[src/rtl/dpram_param.sv]
// rtl/dpram_param.sv - simple dual-port RAM with a clear engine, read-valid strobe and sticky error flags
// Optional macro WR_BYPASS_EN: a same-address read during a write returns the new data.
module dpram_param #(
  parameter int                 DATA_W  = 8,
  parameter int                 ADDR_W  = 4,
  parameter int                 DEPTH   = 16,
  parameter logic [DATA_W-1:0]  CLR_VAL = '0
) (
  input  logic              clk,
  input  logic              reset,
  input  logic [DATA_W-1:0] data_in,
  input  logic [ADDR_W-1:0] waddr,
  input  logic              we,
  input  logic [ADDR_W-1:0] raddr,
  input  logic              re,
  input  logic              clr,
  output logic [DATA_W-1:0] data_out,
  output logic              rvalid,
  output logic              init_busy,
  output logic              acc_err,
  output logic              addr_err
);

  typedef enum logic {INIT, READY} state_t;

  localparam logic [ADDR_W:0]   DEPTH_X = (ADDR_W+1)'(DEPTH);
  localparam logic [ADDR_W-1:0] LAST    = ADDR_W'(DEPTH - 1);

  logic [DATA_W-1:0] mem [DEPTH];

  state_t            state_q, state_d;
  logic [ADDR_W-1:0] clr_ptr_q, clr_ptr_d;
  logic [DATA_W-1:0] data_out_q, data_out_d;
  logic              rvalid_q, rvalid_d;
  logic              acc_err_q, acc_err_d;
  logic              addr_err_q, addr_err_d;

  logic              mem_we;
  logic [ADDR_W-1:0] mem_waddr;
  logic [DATA_W-1:0] mem_wdata;
  logic [DATA_W-1:0] rd_word;
  logic              waddr_ok, raddr_ok;

  assign waddr_ok = {1'b0, waddr} < DEPTH_X;
  assign raddr_ok = {1'b0, raddr} < DEPTH_X;

`ifdef WR_BYPASS_EN
  assign rd_word = (we && (waddr == raddr)) ? data_in : mem[raddr];
`else
  assign rd_word = mem[raddr];
`endif

  always_comb begin
    state_d    = state_q;
    clr_ptr_d  = clr_ptr_q;
    data_out_d = data_out_q;
    rvalid_d   = 1'b0;
    acc_err_d  = acc_err_q;
    addr_err_d = addr_err_q;
    mem_we     = 1'b0;
    mem_waddr  = waddr;
    mem_wdata  = data_in;
    case (state_q)
      INIT: begin
        // The clear engine owns the write port; user accesses are only flagged.
        mem_we    = 1'b1;
        mem_waddr = clr_ptr_q;
        mem_wdata = CLR_VAL;
        if (clr_ptr_q == LAST) begin
          state_d   = READY;
          clr_ptr_d = '0;
        end else begin
          clr_ptr_d = clr_ptr_q + 1'b1;
        end
        if (we || re) acc_err_d = 1'b1;
      end
      READY: begin
        if (clr) begin
          state_d   = INIT;
          clr_ptr_d = '0;
          if (we || re) acc_err_d = 1'b1;
        end else begin
          if (we) begin
            if (waddr_ok) mem_we = 1'b1;
            else          addr_err_d = 1'b1;
          end
          if (re) begin
            rvalid_d = 1'b1;
            if (raddr_ok) begin
              data_out_d = rd_word;
            end else begin
              data_out_d = '0;
              addr_err_d = 1'b1;
            end
          end
        end
      end
      default: state_d = INIT;
    endcase
  end

  always_ff @(posedge clk or negedge reset) begin
    if (!reset) begin
      state_q    <= INIT;
      clr_ptr_q  <= '0;
      data_out_q <= '0;
      rvalid_q   <= 1'b0;
      acc_err_q  <= 1'b0;
      addr_err_q <= 1'b0;
    end else begin
      state_q    <= state_d;
      clr_ptr_q  <= clr_ptr_d;
      data_out_q <= data_out_d;
      rvalid_q   <= rvalid_d;
      acc_err_q  <= acc_err_d;
      addr_err_q <= addr_err_d;
    end
  end

  // Array has no reset; contents are defined by the clear engine.
  always_ff @(posedge clk) begin
    if (mem_we) mem[mem_waddr] <= mem_wdata;
  end

  assign data_out  = data_out_q;
  assign rvalid    = rvalid_q;
  assign init_busy = (state_q == INIT);
  assign acc_err   = acc_err_q;
  assign addr_err  = addr_err_q;

endmodule

[config.mk]
export PLATFORM = asap7
export DESIGN_NAME = dpram_param
export DESIGN_NICKNAME = d
export VERILOG_FILES = /design/src/rtl/dpram_param.sv
export SDC_FILE = /design/constraint.sdc
export NUM_CORES = 1
export LEC_CHECK = 0
export BUFFER_PORTS_ARGS = -buffer_cell BUFx4_ASAP7_75t_R
export CORE_UTILIZATION = 30
export CORNER = BC
export DETAILED_ROUTE_END_ITERATION = 8
export MAX_ROUTING_LAYER = M5
export SETUP_SLACK_MARGIN = 40.0
export SYNTH_ARGS = -nofsm -noshare
export SYNTH_HDL_FRONTEND = slang
export SYNTH_SLANG_ARGS = --single-unit
[constraint.sdc]
# times in ps, capacitances in fF
create_clock -name clk -period 320 [get_ports clk]
set_input_delay 48 -clock clk [delete_from_list [all_inputs] [get_ports clk]]
set_output_delay 48 -clock clk [all_outputs]
set_load 5 [all_outputs]
; Word level (Yosys, flattened, before mapping)
; Memory sizes are Yosys's and may differ from the RTL's. A register that Yosys moved wholly into a read port is not among the register bits.
; Cells that the tools add are included.
[totals]
latch_bits = 0
reg_bits = 7
word_cells = 32
input_bits = 21
mem_bits_ro = 0
out_inout_bits = 12
mem_count = 1
ramBits = 128
[memory_table]
columns = memory, words, word_bits, rd, rd_ports_with_merged_regs, write_ports, line_no
row1 = mem, 16, 8, 1, 1, 1, 29  ; logic [DATA_W-1:0] mem [DEPTH];
[op_classes]
mux = 19
n_reduce_logical = 3
add_sub_neg = 1
multipliers = 0
eq_ne = 2
bitwise = 2
div = 0
magnitude_cmp = 0
shift = 0
[ops]
columns = operator, n
row1 = 2-to-1 mux 4 bit, 3
row2 = 2-to-1 mux 1 bit, 11
row3 = 2-to-1 mux 8 bit, 1
row4 = one-hot mux 4 bit (2 select lines), 1
row5 = one-hot mux 1 bit (2 select lines), 3
row6 = "adder 4 x 1 -> 4 bit, second input constant", 1
row7 = "equality test 4 bit, second input constant", 1
row8 = AND reduction 3 bit, 1
row9 = "!= test 2 bit, second input constant", 1
row10 = inverter 1 bit, 2
row11 = zero test 1 bit, 1
row12 = logical OR 1 bit, 1

; Longest topological paths before layout
; Gate-level depths: netlist of run 1.
[logic_depth]
word_depth = 5
mapped_depth = 9
mapped_depth_nobuf = 6

; Least setup slack after synthesis of run 1
; No wires, ideal clock.
[synth_timing]
path_type = register -> register
from = reg state_q
to = mem mem[0][5]
setup_time_ps = 15.1
path_buffers = 3
path_slack_ps = 97.3
required_time_ps = 304.9
synth_period_minus_slack_ps = 222.7
stages_incl_launch_ff = 9
arrival_time_ps = 207.7
path_cell_list = DFFASRHQNx1 -> BUFx12f -> OR2x6 -> OA31x2 -> OR4x1 -> BUFx6f -> BUFx12f -> NAND2x1 -> OA21x2
[synth_via]
elab_chain_len = 4
elab_cells_between_ends = 6
classes_between = 5 x mux / 1 x bitwise
[synth_rtl]
columns = item, line_no
row1 = "start, declared", 31  ; state_t state_q, state_d;
row2 = "start signal, assigned", 111  ; state_q <= state_d;
row3 = inverter 1 bit, n/a
row4 = one-hot mux 1 bit (2 select lines), 63  ; case (state_q)
row5 = 2-to-1 mux 1 bit, 122  ; if (mem_we) mem[mem_waddr] <= mem_wdata;
row6 = 2-to-1 mux 1 bit (not written as such), 122
row7 = "end, declared", 29
; Several ways; a longest one is shown, not always the timed one.

; Worst setup path in the final report of run 1
; Ends and elaborated chain as after synthesis.

==> results of run 1 <==
==> per-stage QoR <==
| stage | instance area, um^2 | instances | hold slack (ps) | setup WS [ps] |
|---|---|---|---|---|
| floorplan | 101.9 | 781 | 31.10 | 97.28 |
| global placement | 102.6 | 891 | 44.63 | 68.32 |
| detailed placement | 102.6 | 891 | 44.69 | 64.90 |
| CTS | 109.3 | 925 | 7.242 | 66.28 |
| global route | 109.3 | 925 | 4.008 | 52.92 |
| finish | 109.3 | 925 | 6.690 | 61.20 |
==> final timing paths <==
kind                            slack (ps)            to  startpoint
worst max-delay path                    61     mem[0][5]     state_q
worst min-delay path                     7  clr_ptr_q[1]         clr
worst max register to register          61     mem[0][5]     state_q
worst min register to register          45    mem[13][4]  mem[13][4]
max in group asynchronous              288  clr_ptr_q[3]       reset
min in group asynchronous               15  clr_ptr_q[0]       reset
==> sequential cells by signal, summed over array words and instances (netlist names) <==
signal     flops
acc_err        1
clr_ptr_q      4
data_out       8
mem          128
rvalid         1
state_q        1
==> cells by family after synthesis <==
| logic type | synth area share, % |
|---|---|
| AND/OR/NAND/NOR | 24.34 |
| AO/OA/AOI/OAI | 23.19 |
| flip-flops | 42.47 |
| buffers and inverters | 9.747 |
| other | 0.08638 |
| XOR/XNOR | 0.1584 |
==> worst reg2reg max path: cells and delay by family (launching register included) <==
family	cells	stage delay [ps]
AND/OR/NAND/NOR	3	105
AO/OA/AOI/OAI	2	46
buffers and inverters	1	33
flip-flops	1	64
==> where the power goes <==
group | total (mW) | leakage, nW | internal [mW] | switching, mW
sequential | 1.55 | 21.9 | 1.30 | 0.251
combinational | 1.36 | 39.5 | 0.704 | 0.656
clock | 0.831 | 6.16 | 0.552 | 0.279
==> area by class of cell <==
class	instances	area (um^2)	share of cell area [%]
clock inverter	3	0.2479	0.2268
inverter	67	3.003	2.749
clock buffer	29	6.226	5.698
multi-input combinational	495	48.30	44.21
sequential	143	43.01	39.36
tap	134	3.907	3.576
tie	16	0.6998	0.6405
timing repair buffer	38	3.864	3.536
==> repair_timing <==
action | 4_1_cts | 5_1_grt
endpoints found under the setup margin | 0 | 0
hold buffers | 2 | 0
hold endpoints to repair | 15 | 0
==> cell usage after synthesis (all sizes together) (2+ instances only) <==
master     count  share of area [%]
AOI22          2               0.29
AO33           8                1.2
AND3          10               0.86
OR2            4               0.43
OA211         54                6.2
AO211          2               0.46
NAND2        135                 12
BUF           60                6.8
OR4           11                1.1
INV           67                3.0
OR5            5               0.58
AO221          2               0.29
DFFHQN       128                 37
AO21          83                7.3
OR3           15                1.3
OA21          58                5.8
DFFASRHQN     15                5.6
AOI21          2               0.23
AND2          17                1.6
NOR2          71                6.2
AND4           4               0.40
OAI21          2               0.23
AO32           8               0.92
==> layer usage <==
metal  up-vias  track usage (%)  routed length, um
M6           0                -                  0
M7           -                -                  0
M1        2584                -                  -
M5           0            1.205                 27
M3         239            12.26                994
M2        3660            14.46                882
M4          32            2.433                164
==> run metrics, run 1 <==
via count 6515; Rel. slew slack 62.44%; post_cts resized 0; Max IR drop VDD 0.006819 V; critical path depth in cells 6; buffer depth of the longest clock path 2; core area 331.2 um^2; Clock Latency Late Sink 65 ps; crit path time final 258.8 ps; status finished, final reports clean; PD cells 34250 nW/um^2; max-cap violations 0; Buf+Inv Stages, Crit Path 1; CTS buffer count 17; WL final 2069 um; # diodes 0; Top cell by count, worst path NAND2x1; YS warnings 1; Initial Utilization 30.58%; Data arrival, critical path 313 ps; most frequent cells in the layout NAND2x1, DFFHQNx1, AO21x1, NOR2x1, INVx1; CP max FO 16; antenna viol nets, final 0; Die Y 20.37 um; slowest CP cell OR4x1; Setup violations, final 0; final net count 799; Post-synth top flop DFFHQNx1; number of I/O port buffers 31; 1st-iter DRT viols 136; wire per inst 2.237 um; 1st-pass router iterations 4; clk slew on worst S/H paths 14 ps; Post-Syn Area per Cell 0.1320 um^2; sequential area share after synthesis 42.47%; commonest non-fill, non-tap cell in the layout NAND2x1; residual DRC count 0; Max Clock Freq 3.864 GHz; Die Wd 20.37 um; largest net degree at the start of global routing 42; worst clock skew 6.049 ps; family with the most delay on the worst path simple AND/OR/NAND/NOR gates; layout cell share with drive strength beyond 1 29.71%; number of global-route vias before repair 5892; row count 67; crit-path max cell delay 64 ps; CTS tree done; Fin. Hold Viols 0; area grow syn2layout 7.890%; Clock Sinks 143; hold path depth 3; Slew Viols, Final 0; Worst setup EP type flip-flop; total design power 3.743 mW; RSZ-0062 raised after global routing no; placer congestion estimate 0.5920; R2R depth 6; H-tree Lvls 4; setup TNS 0 ps; Post-synth ARST share 10.49%; Yosys reg bits 143; Crit Path Class reg2reg; DP HPWL 1392 um; Worst Hold Class in2reg; root buf cell BUFx4; Slew @ Worst Pin 120.2 ps; final core utilization 32.99%; Cells after Synth 767; vias per std cell 7.043; grt ovf 0; DIE AREA 415.1 um^2; critical path cell sequence BUFx3 -> NAND2x1 -> OA31x2 -> OR4x1 -> NAND2x1 -> OA21x2; Synth Cell Area 101.3 um^2; io pins 33; Startpoint Class flip-flop; Total Routing Usage GR 8.115%; first-pass GRT wire length 3199 um; cell leakage power 67.50 nW; post-CTS setup buffers 0; Worst Path Required 374 ps; Final Cycle Share 80.87%; # fillers 1523; Yosys cell types 37
Power figures use the tool's default switching activity.
==> run 2: changes to the inputs <==
- clock period: 320 -> 220 ps (I/O delays scaled with it)
==> run metrics, run 2 (same netlist as run 1, synthesis figures left out) <==
Die Wd 20.37 um (unchanged); RSZ-0062 raised after global routing yes; residual DRC count 0 (unchanged); layout cell share with drive strength beyond 1 37.16% (+7.5 points); # diodes 0 (unchanged); 1st-iter DRT viols 179 (+32%); family with the most delay on the worst path simple AND/OR/NAND/NOR gates; Top cell by count, worst path BUFx6f; most frequent cells in the layout DFFHQNx1, NAND2x1, AO21x1, INVx1, OA21x2; first-pass GRT wire length 3391 um (+6.0%); Initial Utilization 30.58% (unchanged); DIE AREA 415.1 um^2 (unchanged); max-cap violations 0 (unchanged); Buf+Inv Stages, Crit Path 2 (+1); io pins 33 (unchanged); number of I/O port buffers 31 (unchanged); Biggest register mem; Final Cycle Share 93.19% (+12 points); vias per std cell 7.022 (-0.29%); Clock Latency Late Sink 65 ps (about the same); Slew Viols, Final 0 (unchanged); crit-path max cell delay 49 ps (-16 ps); buffer depth of the longest clock path 2 (unchanged); largest net degree at the start of global routing 44 (+4.8%); Worst Hold Class in2reg; 1st-pass router iterations 4 (unchanged); setup TNS 0 ps (unchanged); H-tree Lvls 4 (unchanged); cell leakage power 75.91 nW (+12%); worst clock skew 4.771 ps (-1.277 ps); slowest CP cell DFFASRHQNx1; Clock Sinks 143 (unchanged); Die Y 20.37 um (unchanged); antenna viol nets, final 0 (unchanged); final instance area 117.3 um^2 (+7.4%); Fin. Hold Viols 0 (unchanged); total design power 5.630 mW (+50%); grt ovf 0 (unchanged); commonest non-fill, non-tap cell in the layout DFFHQNx1; Worst setup EP type flip-flop; row count 67 (unchanged); area grow syn2layout 15.84%; final net count 853 (+6.8%); # fillers 1515 (-0.53%); number of global-route vias before repair 6032 (+2.4%); Setup violations, final 0 (unchanged); final hold slack 2.739 ps (-3.952 ps); Total Routing Usage GR 8.750% (+0.64 points); Slew @ Worst Pin 67.78 ps (-52.42 ps); max reg flops 128 (unchanged); Rel. slew slack 78.82% (+16 points); Worst Path Required 276 ps (-98 ps); clk slew on worst S/H paths 16 ps (+2 ps); WL final 2328 um (+13%); Data arrival, critical path 261 ps (-52 ps); critical path cell sequence BUFx6f -> OR2x6 -> OA31x2 -> OR4x1 -> BUFx6f -> NAND2x1 -> OA21x2; DP HPWL 1453 um (+4.4%); CP max FO 16 (unchanged); core area 331.2 um^2 (unchanged); Max Clock Freq 4.878 GHz (+26%); Startpoint Class flip-flop; crit path time final 205.0 ps (-53.79 ps); status finished, final reports clean; CTS tree done; Area after DPL 105.3 um^2 (+2.6%); via count 6875 (+5.5%); root buf cell BUFx4; Crit Path Class reg2reg; PD cells 47990 nW/um^2 (+40%); wire per inst 2.378 um (+6.3%); Max IR drop VDD 0.01063 V (+56%); CTS buffer count 17 (unchanged); placer congestion estimate 0.5914 (-0.10%)
[run 2: stage by stage]
stage / worst slack [ps] / std cells / util [%]
CTS: 20.58 / 970 / 34.78
detailed placement: 10.17 / 909 / 31.81
global placement: 14.17 / 909 / 31.81
finish: 14.99 / 979 / 35.42
floorplan: -2.720 / 781 / -
global route: 11.71 / 979 / 35.42
[run 2: final cells by class]
cell class	count	area (um^2)	share of cell area (%)
tap	134	3.907	3.331
inverter	67	3.003	2.560
timing repair buffer	89	9.958	8.489
clock buffer	19	3.922	3.343
sequential	143	43.01	36.66
clock inverter	13	2.493	2.125
multi-input combinational	498	50.32	42.89
tie	16	0.6998	0.5966
[run 2: path summary, 6_finish.rpt]
check,startpoint,end,slack (ps),cells past startpoint
max,state_q,mem[0][2],15,7
min reg2reg,mem[13][0],mem[13][0],44,2
min,we,acc_err,3,3
max in group asynchronous,reset,data_out[6],190,4
min in group asynchronous,reset,acc_err,11,4
max reg2reg,state_q,mem[0][2],15,7
[run 2: power by group]
| part | internal, mW | switching [mW] |
|---|---|---|
| clock network | 0.552 | 0.480 |
| registers | 1.90 | 0.378 |
| logic | 1.24 | 1.08 |
[run 2: worst register-to-register path, stage delays in order, from the launching register on]
cell and delay, ps:
DFFASRHQNx1 49, BUFx6f 21, OR2x6 21, OA31x2 22
OR4x1 31, BUFx6f 18, NAND2x1 19, OA21x2 16
[run 2: metal layers]
layer  global-route usage (%)  routed length, um
M3                      13.28               1131
M6                          -                  0
M4                      2.471                207
M2                      15.66                963
M5                      1.303                 25
M7                          -                  0
[run 2: what timing repair did]
| action | in CTS | in global routing |
|---|---|---|
| cloned | 5 | 4 |
| hold buffers | 4 | 0 |
| setup buffers | 20 | 5 |
| pin swaps | 37 | 19 |
| gates resized for setup | 11 | 29 |
| endpoints found under the setup margin | 137 | 137 |
| endpoints found under the hold margin | 17 | 0 |
==> run 3: changes to the inputs <==
- BUFFER_PORTS_ARGS: -buffer_cell BUFx4_ASAP7_75t_R -> -buffer_cell BUFx3_ASAP7_75t_R
==> run metrics, run 3 (same netlist as run 1, synthesis figures left out) <==
status finished, final reports clean; # diodes 0 (unchanged); Max IR drop VDD 0.01021 V (-4.0%); grt ovf 0 (unchanged); crit-path max cell delay 46 ps (-3 ps); io pins 33 (unchanged); residual DRC count 0 (unchanged); Seq pwr share 40.2% (-0.3 points); Total Routing Usage GR 8.386% (-0.36 points); Die Y 20.37 um (unchanged); Final Cycle Share 93.09% (-0.098 points); buffer depth of the longest clock path 2 (unchanged); Clock Latency Late Sink 65 ps (about the same); Biggest register mem; Clock Power Share 19.7% (+1.4 points); RR Startpoint state_q; placer congestion estimate 0.6095 (+3.1%); max-cap violations 0 (unchanged); commonest non-fill, non-tap cell in the layout DFFHQNx1; Buf+Inv Stages, Crit Path 2 (unchanged); Crit Path Class reg2reg; RSZ-0062 raised after global routing yes; M2 WL 954 um (-0.93%); area grow syn2layout 15.03%; number of global-route vias before repair 5807 (-3.7%); Area after DPL 104.9 um^2 (-0.43%); CP max FO 8 (-8); Worst Path Required 275 ps (about the same); CTS tree done; Comb power frac 40.1% (-1.1 points); vias per std cell 6.997 (-0.36%); Setup violations, final 0 (unchanged); DIE AREA 415.1 um^2 (unchanged); number of I/O port buffers 31 (unchanged); Rel. slew slack 79.01% (+0.19 points); Slew @ Worst Pin 67.17 ps (-0.6132 ps); core area 331.2 um^2 (unchanged); max reg flops 128 (unchanged); crit path time final 204.8 ps (-0.2159 ps); via count 6829 (-0.67%); Startpoint Class flip-flop; final hold slack 5.056 ps (+2.317 ps); total design power 5.702 mW (+1.3%); PD cells 48940 nW/um^2 (+2.0%); largest net degree at the start of global routing 39 (-11%); DR WL M3 1056 um (-6.6%); M4 wire len 167 um (-19%); 1st-pass router iterations 4 (unchanged); clk slew on worst S/H paths 12 ps (-4 ps); H-tree Lvls 4 (unchanged); final net count 851 (-0.23%); WL final 2219 um (-4.7%); Clock Sinks 143 (unchanged); Sw Share 32.60% (-1.9 points); first-pass GRT wire length 3249 um (-4.2%); post-route setup slack 15.20 ps (+0.2159 ps); worst clock skew 6.072 ps (+1.301 ps); row count 67 (unchanged); Fin. Hold Viols 0 (unchanged); layout cell share with drive strength beyond 1 38.36% (+1.2 points); Top cell by count, worst path BUFx6f; setup TNS 0 ps (unchanged); Data arrival, critical path 260 ps (about the same); most frequent cells in the layout DFFHQNx1, NAND2x1, AO21x1, INVx1, OA21x2; dpl ws 12.95 ps (+2.777 ps); Die Wd 20.37 um (unchanged); cell leakage power 76.53 nW (+0.81%); Int Power 3.843 mW (+4.2%); Worst Hold Class in2reg; Max Clock Freq 4.883 GHz (+0.11%); family with the most delay on the worst path compound AO/OA/AOI/OAI gates; DP HPWL 1439 um (-1.0%); HP Start re; antenna viol nets, final 0 (unchanged); CTS buffer count 17 (unchanged); critical path cell sequence BUFx6f -> AND2x4 -> AO32x1 -> OA211x2 -> BUFx6f -> NOR2x1 -> AO21x2; Slew Viols, Final 0 (unchanged); Net Switching 1.859 mW (-4.2%); root buf cell BUFx4; slowest CP cell DFFASRHQNx1; crit path from state_q; Worst setup EP type flip-flop; wire per inst 2.274 um (-4.4%); 1st-iter DRT viols 184 (+2.8%); Initial Utilization 30.58% (unchanged); final instance area 116.5 um^2 (-0.70%)
run 3: final timing paths:
| path | endpoint | slack [ps] | cells after the start |
|---|---|---|---|
| worst min-delay path | acc_err | 5 | 3 |
| worst max-delay path | mem[6][5] | 15 | 7 |
| max in group asynchronous | state_q | 196 | 4 |
| worst min register to register | mem[13][2] | 45 | 2 |
| min in group asynchronous | clr_ptr_q[1] | 6 | 4 |
| worst max register to register | mem[6][5] | 15 | 7 |
run 3: power groups by stage:
stage | Combinational [mW] | Clock [mW] | Sequential [mW]
6_report | 2.29 | 1.12 | 2.29
5_1_grt | 2.38 | 1.16 | 2.32
4_1_cts | 2.19 | 1.13 | 2.26
3_5_place_dp | 2.07 | 0 | 2.28
3_3_place_gp | 2.06 | 0 | 2.29
2_1_floorplan | 1.96 | 0 | 2.26
run 3: stage by stage:
step                utilization, %  cells
detailed placement           31.67    909
global route                 35.18    976
CTS                          34.44    970
global placement             31.67    909
finish                       35.18    976
floorplan                        -    781
run 3: cell type report:
type / count / area, um^2
fill: 1517 / 214.7
multi-input combinational: 495 / 50.37
sequential: 143 / 43.01
timing repair buffer: 90 / 9.564
clock buffer: 27 / 5.555
tap: 134 / 3.907
inverter: 67 / 3.003
tie: 16 / 0.6998
clock inverter: 4 / 0.3791
run 3: tightest hold or removal path: cells and delay by family:
family / cells / cell delay, ps
AND/OR/NAND/NOR: 1 / 18
buffers and inverters: 1 / 15
AO/OA/AOI/OAI: 1 / 13
run 3: layer usage:
metal | share of wire (%) | track usage [%] | vias to the layer above
M7 | 0 | - | -
M6 | 0 | - | 0
M5 | 1.8 | 1.708 | 0
M4 | 7.5 | 1.884 | 33
M3 | 48 | 12.48 | 291
M2 | 43 | 15.34 | 3818
M1 | - | - | 2687
run 3: timing repair:
item	4_1_cts	5_1_grt
endpoints found under the setup margin	137	137
resized for setup	9	36
setup buffers	20	3
gates cloned	3	3
endpoints found under the hold margin	19	0
pin swaps	19	15
hold buffers	7	0
